**src/rtl/aes_inv_cipher.sv**
```systemverilog
// aes_inv_cipher: iterative AES-128 decryption, one inverse round per clock, valid/ready on both sides.
// Optional AES_INV_KEYLATCH_EN: key and round keys are registered at accept so upstream may move on.
module aes_inv_cipher #(
  parameter int NUM_ROUNDS = 10
) (
  input  logic              clk,
  input  logic              rst_n,
  input  logic              in_valid,
  output logic              in_ready,
  input  logic [15:0][7:0]  cipher,
  input  logic [15:0][7:0]  key,
  input  logic [159:0][7:0] roundkeys,
  output logic              out_valid,
  input  logic              out_ready,
  output logic [15:0][7:0]  plain,
  output logic              busy
);

  if (NUM_ROUNDS != 10) begin : g_bad_rounds
    $error("aes_inv_cipher supports only NUM_ROUNDS = 10");
  end

  // Handshake: a transfer happens on a rising edge where valid and ready are both high.
  typedef enum logic [1:0] {IDLE, ROUND, FINAL, DONE} state_e;

  localparam logic [2047:0] INV_SBOX = {
    128'h52096ad53036a538bf40a39e81f3d7fb, 128'h7ce339829b2fff87348e4344c4dee9cb,
    128'h547b9432a6c2233dee4c950b42fac34e, 128'h082ea16628d924b2765ba2496d8bd125,
    128'h72f8f66486689816d4a45ccc5d65b692, 128'h6c704850fdedb9da5e154657a78d9d84,
    128'h90d8ab008cbcd30af7e45805b8b34506, 128'hd02c1e8fca3f0f02c1afbd0301138a6b,
    128'h3a9111414f67dcea97f2cfcef0b4e673, 128'h96ac7422e7ad3585e2f937e81c75df6e,
    128'h47f11a711d29c5896fb7620eaa18be1b, 128'hfc563e4bc6d279209adbc0fe78cd5af4,
    128'h1fdda8338807c731b11210592780ec5f, 128'h60517fa919b54a0d2de57a9f93c99cef,
    128'ha0e03b4dae2af5b0c8ebbb3c83539961, 128'h172b047eba77d626e169146355210c7d
  };

  function automatic logic [7:0] inv_sub_byte(input logic [7:0] x);
    logic [10:0] idx;
    idx = {x, 3'b000};
    return INV_SBOX[11'd2047 - idx -: 8];
  endfunction

  function automatic logic [7:0] xt(input logic [7:0] b);
    return {b[6:0], 1'b0} ^ (b[7] ? 8'h1b : 8'h00);
  endfunction

  // Element (r,c) sits at byte 15-(4r+c); row r rotates right by r.
  function automatic logic [127:0] inv_shift_rows(input logic [127:0] s);
    logic [127:0] o;
    o = '0;
    for (int r = 0; r < 4; r++)
      for (int c = 0; c < 4; c++)
        o[8*(15-(4*r+c)) +: 8] = s[8*(15-(4*r+((c-r+4)%4))) +: 8];
    return o;
  endfunction

  function automatic logic [127:0] inv_sub_bytes(input logic [127:0] s);
    logic [127:0] o;
    o = '0;
    for (int i = 0; i < 16; i++)
      o[8*i +: 8] = inv_sub_byte(s[8*i +: 8]);
    return o;
  endfunction

  function automatic logic [127:0] inv_mix_columns(input logic [127:0] s);
    logic [127:0] o;
    logic [7:0]   a [4];
    logic [7:0]   m9 [4];
    logic [7:0]   mb [4];
    logic [7:0]   md [4];
    logic [7:0]   me [4];
    logic [7:0]   x2, x4, x8;
    o = '0;
    for (int c = 0; c < 4; c++) begin
      for (int r = 0; r < 4; r++) begin
        a[r]  = s[8*(15-(4*r+c)) +: 8];
        x2    = xt(a[r]);
        x4    = xt(x2);
        x8    = xt(x4);
        m9[r] = x8 ^ a[r];
        mb[r] = x8 ^ x2 ^ a[r];
        md[r] = x8 ^ x4 ^ a[r];
        me[r] = x8 ^ x4 ^ x2;
      end
      o[8*(15-c)  +: 8] = me[0] ^ mb[1] ^ md[2] ^ m9[3];
      o[8*(11-c)  +: 8] = m9[0] ^ me[1] ^ mb[2] ^ md[3];
      o[8*(7-c)   +: 8] = md[0] ^ m9[1] ^ me[2] ^ mb[3];
      o[8*(3-c)   +: 8] = mb[0] ^ md[1] ^ m9[2] ^ me[3];
    end
    return o;
  endfunction

  state_e        st_q;
  logic [3:0]    rcnt_q;
  logic [127:0]  data_q, plain_q;
  logic          in_ready_q, out_valid_q, busy_q;
  logic          accept;
  logic [1279:0] rk_live, rk_use;
  logic [127:0]  key_use, rk10, rk_cur, sub_sr, round_d, final_d;
  logic [127:0]  rk_arr [16];

  assign accept  = in_valid && in_ready_q;
  assign rk_live = roundkeys;
  assign rk10    = rk_live[1279 -: 128];

`ifdef AES_INV_KEYLATCH_EN
  logic [127:0]  key_q;
  logic [1279:0] rk_q;

  always_ff @(posedge clk) begin
    if (!rst_n) begin
      key_q <= '0;
      rk_q  <= '0;
    end else if (accept) begin
      key_q <= key;
      rk_q  <= rk_live;
    end
  end

  assign key_use = key_q;
  assign rk_use  = rk_q;
`else
  assign key_use = key;
  assign rk_use  = rk_live;
`endif

  // Round k key lives at bits [128k-1 -: 128]; unused slots read as zero.
  always_comb begin
    for (int k = 0; k < 16; k++) rk_arr[k] = '0;
    for (int k = 1; k <= 10; k++) rk_arr[k] = rk_use[128*(k-1) +: 128];
  end

  assign rk_cur  = rk_arr[rcnt_q];
  assign sub_sr  = inv_sub_bytes(inv_shift_rows(data_q));
  assign round_d = inv_mix_columns(sub_sr ^ rk_cur);
  assign final_d = sub_sr ^ key_use;

  always_ff @(posedge clk) begin
    if (!rst_n) begin
      st_q        <= IDLE;
      rcnt_q      <= 4'd0;
      data_q      <= '0;
      plain_q     <= '0;
      in_ready_q  <= 1'b1;
      out_valid_q <= 1'b0;
      busy_q      <= 1'b0;
    end else begin
      case (st_q)
        IDLE: begin
          if (accept) begin
            data_q     <= cipher ^ rk10;
            rcnt_q     <= 4'd9;
            st_q       <= ROUND;
            in_ready_q <= 1'b0;
            busy_q     <= 1'b1;
          end
        end
        ROUND: begin
          data_q <= round_d;
          rcnt_q <= rcnt_q - 4'd1;
          if (rcnt_q == 4'd1) st_q <= FINAL;
        end
        FINAL: begin
          data_q      <= final_d;
          plain_q     <= final_d;
          st_q        <= DONE;
          busy_q      <= 1'b0;
          out_valid_q <= 1'b1;
        end
        DONE: begin
          if (out_ready) begin
            st_q        <= IDLE;
            out_valid_q <= 1'b0;
            in_ready_q  <= 1'b1;
          end
        end
        default: st_q <= IDLE;
      endcase
    end
  end

  assign in_ready  = in_ready_q;
  assign out_valid = out_valid_q;
  assign busy      = busy_q;
  assign plain     = plain_q;

endmodule

```
**config.mk**
```make
export PLATFORM = ihp-sg13g2
export DESIGN_NAME = aes_inv_cipher
export DESIGN_NICKNAME = d
export VERILOG_FILES = /design/src/rtl/aes_inv_cipher.sv
export SDC_FILE = /design/constraint.sdc
export NUM_CORES = 2
export LEC_CHECK = 0
export BUFFER_PORTS_ARGS = -buffer_cell sg13g2_buf_1
export CAP_MARGIN = 30
export CORE_AREA = 18 18 552 555
export CTS_CLUSTER_SIZE = 5
export DETAILED_ROUTE_END_ITERATION = 16
export DIE_AREA = 0 0 570 573
export PLACE_DENSITY = 0.8
export SLEW_MARGIN = 0
export SYNTH_ARGS = -nofsm -noshare
export SYNTH_HDL_FRONTEND = slang
export SYNTH_SLANG_ARGS = --single-unit
```
**constraint.sdc**
```tcl
create_clock -name clk -period 3.2 [get_ports clk]
set_input_delay 0.48 -clock clk [delete_from_list [all_inputs] [get_ports clk]]
set_output_delay 0.48 -clock clk [all_outputs]
set_load 0.005 [all_outputs]
```
**ihp-sg13g2_excerpts/config.mk**
```make
# From ihp-sg13g2/config.mk (excerpt)
# A value set with ?= is a default, which the design's own settings replace.
export DONT_USE_CELLS += \
sg13g2_lgcp_1 \
sg13g2_sighold \
sg13g2_slgcp_1 \
sg13g2_dfrbp_2
export MIN_ROUTING_LAYER    ?= Metal2
export MAX_ROUTING_LAYER    ?= Metal5
```
**ihp-sg13g2_excerpts/tech.lef**
```lef
# From ihp-sg13g2/lef/sg13g2_tech.lef (excerpt)
LAYER Metal1
  TYPE ROUTING ;
  DIRECTION HORIZONTAL ;
  PITCH 0.42 ;
  WIDTH 0.16 ;
END Metal1
LAYER Metal2
  TYPE ROUTING ;
  DIRECTION VERTICAL ;
  PITCH 0.48 ;
  WIDTH 0.20 ;
END Metal2
LAYER Metal3
  TYPE ROUTING ;
  DIRECTION HORIZONTAL ;
  PITCH 0.42 ;
  WIDTH 0.20 ;
END Metal3
LAYER Metal4
  TYPE ROUTING ;
  DIRECTION VERTICAL ;
  PITCH 0.48 ;
  WIDTH 0.20 ;
END Metal4
LAYER Metal5
  TYPE ROUTING ;
  DIRECTION HORIZONTAL ;
  PITCH 0.42 ;
  WIDTH 0.20 ;
END Metal5
# From ihp-sg13g2/lef/sg13g2_stdcell.lef (excerpt)
SITE CoreSite
  CLASS CORE ;
  SIZE 0.48 BY 3.78 ;
END CoreSite
```
**ihp-sg13g2_excerpts/setRC.tcl**
```tcl
# From ihp-sg13g2/setRC.tcl (excerpt)
# kohm/um and pF/um, for estimates until the routed wires are extracted.
set_layer_rc -layer Metal2 -resistance 2.53519E-03 -capacitance 1.69121E-04
set_layer_rc -layer Metal3 -resistance 1.54329E-03 -capacitance 1.82832E-04
set_layer_rc -layer Metal4 -resistance 6.31424E-04 -capacitance 1.66454E-04
set_layer_rc -layer Metal5 -resistance 6.84051E-04 -capacitance 8.57431E-05
set_wire_rc -signal -resistance 2.07259E-03 -capacitance 1.73072E-04
set_wire_rc -clock -resistance 2.48603E-03 -capacitance 1.44812E-04
```
**ihp-sg13g2_excerpts/cells.lib**
```liberty
/* An excerpt, not the whole library; the values are those that the flow read. Cells: for some kinds
   of gate, the type with the most total area after synthesis. It also covers part of the worst
   setup path after layout. Some of that path's arcs have their delay table, in full. Where several
   tables fit an arc's edges, the slowest sets its delay; tables that set no delay on this path are
   left out. Further tables are examples, with their first few index points only. Everything else is
   left out. */
/* ihp-sg13g2/lib/sg13g2_stdcell_typ_1p20V_25C.lib */
library (sg13g2_stdcell_typ_1p20V_25C) {
  delay_model : table_lookup;
  capacitive_load_unit (1,pf);
  leakage_power_unit : "1pW";
  time_unit : "1ns";
  voltage_unit : "1V";
  input_threshold_pct_fall : 50;
  input_threshold_pct_rise : 50;
  nom_temperature : 25;
  nom_voltage : 1.2;
  output_threshold_pct_fall : 50;
  output_threshold_pct_rise : 50;
  slew_lower_threshold_pct_fall : 20;
  slew_lower_threshold_pct_rise : 20;
  slew_upper_threshold_pct_fall : 80;
  slew_upper_threshold_pct_rise : 80;
  operating_conditions (sg13g2_stdcell_typ_1p20V_25C) {
    process : 1;
    temperature : 25;
    voltage : 1.2;
  }
  power_lut_template (POWER_7x7ds1) {
    variable_1 : input_transition_time;
    variable_2 : total_output_net_capacitance;
  }
  lu_table_template (TIMING_DELAY_7x7ds1) {
    variable_1 : input_net_transition;
    variable_2 : total_output_net_capacitance;
  }
  cell (sg13g2_a21oi_1) {
    area : 9.072;
    cell_leakage_power : 114.477;
    pin (Y) {
      direction : "output";
      function : "!((A1*A2)+B1)";
      internal_power () {
        related_pin : "B1";
        rise_power (POWER_7x7ds1) {
          index_1 ("0.0186, 0.0966, 0.174");
          index_2 ("0.001, 0.0234");
          values ( \
            "0.00220478, 0.00264468", \
            "0.00214634, 0.00240001", \
            "0.00229774, 0.00232475" \
          );
        }
      }
    }
    pin (A1) {
      direction : "input";
      capacitance : 0.00301392;
    }
    pin (A2) {
      direction : "input";
      capacitance : 0.00304949;
    }
    pin (B1) {
      direction : "input";
      capacitance : 0.00287829;
    }
  }
  cell (sg13g2_a221oi_1) {
    area : 14.5152;
    pin (Y) {
      direction : "output";
      function : "!((A1*A2)+(B1*B2)+C1)";
      timing () {
        related_pin : "B1";
        timing_sense : negative_unate;
        timing_type : combinational;
        when : "(A1 * !A2 * B2 * !C1)";
        cell_rise (TIMING_DELAY_7x7ds1) {
          index_1 ("0.0186, 0.0966, 0.174, 0.3294, 0.6408, 1.263, 2.5074");
          index_2 ("0.001, 0.0234, 0.039, 0.0648, 0.108, 0.18, 0.3");
          values ( \
            "0.0954356, 0.296232, 0.433787, 0.660945, 1.04095, 1.67418, 2.72955", \
            "0.122105, 0.32595, 0.464102, 0.691878, 1.0722, 1.70558, 2.76193", \
            "0.141586, 0.351917, 0.490416, 0.718543, 1.0994, 1.73289, 2.78956", \
            "0.169938, 0.40228, 0.54362, 0.772564, 1.15366, 1.78748, 2.84372", \
            "0.207464, 0.48954, 0.64349, 0.881386, 1.26593, 1.90095, 2.95675", \
            "0.254606, 0.618826, 0.801697, 1.06937, 1.4767, 2.12261, 3.17955", \
            "0.323366, 0.80188, 1.03714, 1.36095, 1.83484, 2.5348, 3.6255" \
          );
        }
      }
    }
    pin (A1) {
      direction : "input";
      capacitance : 0.00296655;
    }
    pin (A2) {
      direction : "input";
      capacitance : 0.00300247;
    }
    pin (B1) {
      direction : "input";
      capacitance : 0.00292453;
    }
    pin (B2) {
      direction : "input";
      capacitance : 0.00302059;
    }
    pin (C1) {
      direction : "input";
      capacitance : 0.0028559;
    }
  }
  cell (sg13g2_dfrbpq_1) {
    area : 48.9888;
    cell_leakage_power : 510.516;
    pin (Q) {
      direction : "output";
      function : "IQ";
    }
    pin (CLK) {
      direction : "input";
      capacitance : 0.00276968;
    }
    pin (D) {
      direction : "input";
      capacitance : 0.00141962;
    }
    pin (RESET_B) {
      direction : "input";
      capacitance : 0.00508666;
    }
    ff (IQ,IQN) {
      clear : "RESET_B'";
      clocked_on : "CLK";
      next_state : "D";
    }
  }
  cell (sg13g2_dfrbpq_2) {
    area : 50.8032;
    pin (Q) {
      direction : "output";
      function : "IQ";
      timing () {
        related_pin : "CLK";
        timing_sense : non_unate;
        timing_type : rising_edge;
        cell_rise (TIMING_DELAY_7x7ds1) {
          index_1 ("0.0186, 0.0966, 0.174, 0.3294, 0.6408, 1.263, 2.5074");
          index_2 ("0.001, 0.0468, 0.078, 0.1296, 0.216, 0.36, 0.6");
          values ( \
            "0.167479, 0.239245, 0.282804, 0.354412, 0.474129, 0.673521, 1.006", \
            "0.205028, 0.276785, 0.320311, 0.392013, 0.511729, 0.711206, 1.04357", \
            "0.230715, 0.302456, 0.345941, 0.417511, 0.537241, 0.736556, 1.0695", \
            "0.269105, 0.340814, 0.384362, 0.455974, 0.575667, 0.774967, 1.10725", \
            "0.3243, 0.396061, 0.439583, 0.511148, 0.630938, 0.830225, 1.16242", \
            "0.400433, 0.47233, 0.515871, 0.587529, 0.707205, 0.906748, 1.23883", \
            "0.502744, 0.575123, 0.618683, 0.690349, 0.810033, 1.00941, 1.34157" \
          );
        }
      }
    }
    pin (CLK) {
      direction : "input";
      capacitance : 0.00277906;
    }
    pin (D) {
      direction : "input";
      capacitance : 0.00142328;
    }
    pin (RESET_B) {
      direction : "input";
      capacitance : 0.00513072;
    }
    ff (IQ,IQN) {
      clear : "RESET_B'";
      clocked_on : "CLK";
      next_state : "D";
    }
  }
  cell (sg13g2_o21ai_1) {
    area : 9.072;
    cell_leakage_power : 126.64;
    pin (Y) {
      direction : "output";
      function : "!((A1+A2)*B1)";
      internal_power () {
        related_pin : "B1";
        rise_power (POWER_7x7ds1) {
          index_1 ("0.0186, 0.0966");
          index_2 ("0.001, 0.0234");
          values ( \
            "0.00172614, 0.00224959", \
            "0.00156982, 0.00200902" \
          );
        }
      }
    }
    pin (A1) {
      direction : "input";
      capacitance : 0.00337155;
    }
    pin (A2) {
      direction : "input";
      capacitance : 0.0033406;
    }
    pin (B1) {
      direction : "input";
      capacitance : 0.00320963;
    }
  }
  cell (sg13g2_xnor2_1) {
    area : 14.5152;
    cell_leakage_power : 194.767;
    pin (Y) {
      direction : "output";
      function : "!(A^B)";
    }
    pin (A) {
      direction : "input";
      capacitance : 0.00562179;
    }
    pin (B) {
      direction : "input";
      capacitance : 0.00508831;
    }
  }
}
```
* Cells and area after synthesis, for the excerpt's cell types
Instances and area:
- o21ai_1 | number 2164, area of all instances 19631.8 um2
- a21oi_1 | number 1519, area of all instances 13780.4 um2
- xnor2_1 | number 937, area of all instances 13600.7 um2
- dfrbpq_1 | number 265, area of all instances 12982.0 um2
- a221oi_1 | number 713, area of all instances 10349.3 um2
- types not in the excerpt (36) | number 8941, area of all instances 95331.8 um2
- total | number 14539, area of all instances 165676.1 um2

* Cell delays on the worst setup path of the routed design
With extracted wires. A load is pins plus wire; the timer also models wire resistance, so a delay can differ from the table's value at that load.
Launch: path kind reg2reg, launch clock arrival 0.4130 ns
Arc by arc:
- dfrbpq_2 | pins CLK to Q, edges rise to rise, input wire delay 0.0000 ns, slew at the input 0.0269 ns, load capacitance 0.0852 pF, cell delay 0.2809 ns
- buf_1 | pins A to X, edges rise to rise, input wire delay 0.0286 ns, slew at the input 0.1872 ns, load capacitance 0.0443 pF, cell delay 0.2301 ns
- nor2b_1 | pins A to Y, edges rise to fall, input wire delay 0.0027 ns, slew at the input 0.1854 ns, load capacitance 0.0122 pF, cell delay 0.1061 ns
- buf_1 | pins A to X, edges fall to fall, input wire delay 0.0012 ns, slew at the input 0.0773 ns, load capacitance 0.0539 pF, cell delay 0.1961 ns
- buf_1 | pins A to X, edges fall to fall, input wire delay 0.0090 ns, slew at the input 0.1729 ns, load capacitance 0.0309 pF, cell delay 0.1767 ns
- a21oi_1 | pins B1 to Y, edges fall to rise, input wire delay 0.0063 ns, slew at the input 0.1038 ns, load capacitance 0.0090 pF, cell delay 0.1238 ns
- nand2_1 | pins B to Y, edges rise to fall, input wire delay 0.0007 ns, slew at the input 0.1074 ns, load capacitance 0.0064 pF, cell delay 0.0874 ns
- a221oi_1 | pins A1 to Y, edges fall to rise, input wire delay 0.0004 ns, slew at the input 0.0585 ns, load capacitance 0.0150 pF, cell delay 0.2468 ns
- a221oi_1 | pins B2 to Y, edges rise to fall, input wire delay 0.0019 ns, slew at the input 0.2462 ns, load capacitance 0.0125 pF, cell delay 0.1783 ns
- a21o_2 | pins B1 to X, edges fall to fall, input wire delay 0.0010 ns, slew at the input 0.1296 ns, load capacitance 0.0485 pF, cell delay 0.2390 ns
- xor2_1 | pins A to X, edges fall to rise, input wire delay 0.0060 ns, slew at the input 0.0971 ns, load capacitance 0.0220 pF, cell delay 0.2148 ns
- buf_4 | pins A to X, edges rise to rise, input wire delay 0.0012 ns, slew at the input 0.2472 ns, load capacitance 0.0576 pF, cell delay 0.2052 ns
- xor2_1 | pins A to X, edges rise to rise, input wire delay 0.0115 ns, slew at the input 0.0843 ns, load capacitance 0.0152 pF, cell delay 0.1863 ns
- xnor2_1 | pins A to Y, edges rise to rise, input wire delay 0.0024 ns, slew at the input 0.1580 ns, load capacitance 0.0239 pF, cell delay 0.2426 ns
- buf_1 | pins A to X, edges rise to rise, input wire delay 0.0008 ns, slew at the input 0.2233 ns, load capacitance 0.0081 pF, cell delay 0.1341 ns
- buf_1 | pins A to X, edges rise to rise, input wire delay 0.0009 ns, slew at the input 0.0477 ns, load capacitance 0.0186 pF, cell delay 0.1126 ns
- xor2_1 | pins A to X, edges rise to rise, input wire delay 0.0023 ns, slew at the input 0.0834 ns, load capacitance 0.0116 pF, cell delay 0.1653 ns
- xnor2_1 | pins B to Y, edges rise to fall, input wire delay 0.0004 ns, slew at the input 0.1217 ns, load capacitance 0.0107 pF, cell delay 0.1202 ns
- a221oi_1 | pins B1 to Y, edges fall to rise, input wire delay 0.0010 ns, slew at the input 0.0870 ns, load capacitance 0.0044 pF, cell delay 0.1501 ns
- nor2_1 | pins A to Y, edges rise to fall, input wire delay 0.0002 ns, slew at the input 0.1345 ns, load capacitance 0.0027 pF, cell delay 0.0649 ns
End of the path: arrival time 3.9532 ns, data required time 3.4762 ns, path slack -0.4769 ns

==> impl_metrics.yaml <==
outcome:
  outcome: "finished with violations"
  violations: "DRC, setup timing"
hold_path:
  worstHoldPathType: "reg -> reg"
  hold_path_depth: 2
clock_tree:
  clk_path_buf_depth: 3
  cts_root_buf: "buf_16"
  numClockSinks: 265
  numCtsBuffers: 62
  clkSlewWorstSetupHoldPaths_ps: 30
  clk_latency_ps: 440
  htree_num_levels: 3
  cts_tree: "built"
floorplanning:
  design.core.area_um2: 284000
  io_pins: 1671
  dieHeight_um: 573
  tap-cell-count: 0
  num_rows: 141
  die_w_um: 570
  start_util_pct: 58.2
  dieArea_um2: 327000
timing:
  slew_violations: 0
  setup_viol: 83
  rsz0062_at_grt: "true"
  tightestPinTransition_ps: 1070
  drv_fanout: 0
  skew_ps: 57.4
  slew_headroom_pct: 57.1
  setup_ws_ps: -477
  hold_viol: 0
  period_share_pct: 115
  fmax_mhz: 272
  final.min_clock_period_ps: 3680
synth:
  syn_inst: 14539
  synth.avg_cell_area_um2: 11.4
  yosysWarningCount: 1
  yosysTopAreaCellShare_pct: 11.8
  synth_top_area_cell: "o21ai_1"
  ys_types: 41
  yosys-top-cells-area: "o21ai_1 (12%), a21oi_1 (8.3%), xnor2_1 (8.2%)"
  yosysSeqAreaShare_pct: 7.84
  synth_seq_cells: 265
  syn-cell-area_um2: 166000
detailed_routing:
  vias_per_cell: 8.15
  drtPass1Iterations: 17
  vias: 147811
  drc: 208
  antenna_left: 0
  routed_wl_mm: 886
  drt_iter0_markers: 27745
  wl_per_cell_um: 48.9
grt:
  grt_max_degree: 9
  grt_pass1_vias: 127517
  track_usage_pct: 32.3
  grt-ovfl-total: 0
  grt_pass1_wl_mm: 1150
  antenna_found_initial: 235
critical_path:
  cp_top_family: "buffers and inverters"
  crit_cells: 19
  slowest_delay_ps: 280
  path_max_fanout: 8
  worst_setup_path_start_kind: "register"
  cp.arrival_ps: 3950
  cp.required_ps: 3480
  path_cells: "buf_1, nor2b_1, buf_1, buf_1, a21oi_1, nand2_1, a221oi_1, a221oi_1, a21o_2, xor2_1, buf_4, xor2_1, xnor2_1, buf_1, buf_1, xor2_1, xnor2_1, a221oi_1, nor2_1"
  slowest_stage: "dfrbpq_2"
  crit_buf_inv: 6
  ff2ff_path_depth: 19
  critPathKind: "reg -> reg"
  cpMostUsedCell: "buf_1"
  cp-end-kind: "register"
final_layout:
  stdcell_area_um2: 188000
  drive_gt1_share_pct: 6.83
  final_cells: 18135
  num-fill-cells: 15255
  nNetsFinal: 19470
  synthToLayoutAreaGrowth_pct: 13.4
placement:
  routabilityCongestion: 0.888
  placed_cell_area_um2: 181000
  place_hpwl_mm: 751
  numPortBuffers: 1670
  dp_cells: 17639
run:
  cap_violations: 0
## final timing paths
path / start / to / slack, ps
hold reg to reg: plain[78] / plain[78] / 290
setup reg to reg: data_q[29] / data_q[39] / -480
hold / removal: plain[78] / plain[78] / 290
setup / recovery: data_q[29] / data_q[39] / -480
## per-layer routing
metal,up-vias,global-route usage (%),wire [um]
Metal3,20552,45.1,326000
Metal1,58400,-,-
Metal5,-,11.8,103000
Metal4,6015,17.4,205000
Metal2,62844,56.4,253000
## layout make-up
type	count	area (um^2)	area share (%)
Multi-Input combinational cell	11823	125000	66.7
Timing Repair Buffer	5317	42500	22.6
Sequential cell	265	13100	6.95
Clock buffer	65	2950	1.57
Tie cell	265	1920	1.02
Inverter	196	1160	0.620
Antenna cell	204	1110	0.591
## worst min-delay path: cells and delay by family (launching register included)
family,cells,cell delay [ps]
DFF,1,170
buffers and inverters,1,30
AOI/OAI and AO/OA,1,50
## cells in the mapped netlist
cell	n
buf_8	287
and2_1	197
nor2b_1	339
nor4_1	103
inv_4	3
nand4_1	93
inv_1	161
nor3_2	4
nand2_2	10
and4_1	17
mux2_1	342
buf_4	579
tiehi	1
nand3_1	308
nand3b_1	79
nor4_2	2
xnor2_1	937
or3_1	52
or2_1	174
nor2_1	1204
a21oi_2	1
a21o_1	284
and3_1	25
nor2_2	25
inv_2	32
a221oi_1	713
buf_2	720
nor2b_2	11
nand2b_2	2
or4_1	23
xor2_1	351
dfrbpq_1	265
o21ai_1	2164
nor3_1	270
nand2b_1	421
a22oi_1	778
mux4_1	141
buf_16	9
nand2_1	1234
buf_1	659
a21oi_1	1519
## layout by cell type, fill, tap and decap left out, types with 100 or more instances in the layout
master,synthesis,final
a21o_1,284,281
a21oi_1,1519,1494
a221oi_1,713,713
a22oi_1,778,778
and2_1,197,192
antennanp,0,204
buf_1,659,4447
buf_2,720,650
buf_4,579,103
buf_8,287,115
dfrbpq_1,265,221
inv_1,161,152
mux2_1,342,341
mux4_1,141,141
nand2_1,1234,1215
nand2b_1,421,388
nand3_1,308,308
nor2_1,1204,1186
nor2b_1,339,311
nor3_1,270,268
nor4_1,103,100
o21ai_1,2164,2164
or2_1,174,166
tiehi,1,265
xnor2_1,937,937
xor2_1,351,351
## state kept, by name, indices dropped and copies added (netlist names)
| signal | count |
|---|---|
| rcnt_q | 4 |
| data_q | 128 |
| plain | 128 |
| in_ready | 1 |
| st_q | 2 |
| busy | 1 |
| out_valid | 1 |
## cell families after synthesis
group                     Yosys count  share of synthesized area [%]
AOI/OAI and AO/OA                5459                           33.7
xor gates and xnor gates         1288                           11.3
buffers and inverters            2450                           16.9
and+or+nand+nor                  4593                           23.3
muxes                             483                           6.99
other                               1                        0.00438
DFF                               265                           7.84
## through the flow
step                setup TNS (ps)  util, %  setup slack (ps)  hold WS (ps)
CTS                          -96.2     64.7             -89.0           288
global placement              -484     63.5              -138           278
detailed placement           -3250     63.5              -206           282
floorplan                        0        -               684           273
global route                -10050     66.1              -331           296
finish                      -15940     66.1              -477           287
## repair_timing
action                                  4_1_cts  5_1_grt
endpoints found under the hold margin         0        0
setup buffers                                57      173
gates resized for setup                      41      380
hold buffers                                  0        0
pin swaps                                    48      194
endpoints found under the setup margin       76      125
Power is not shown: default switching activity piles up to over one toggle a cycle in this logic, so the estimate is an artifact.
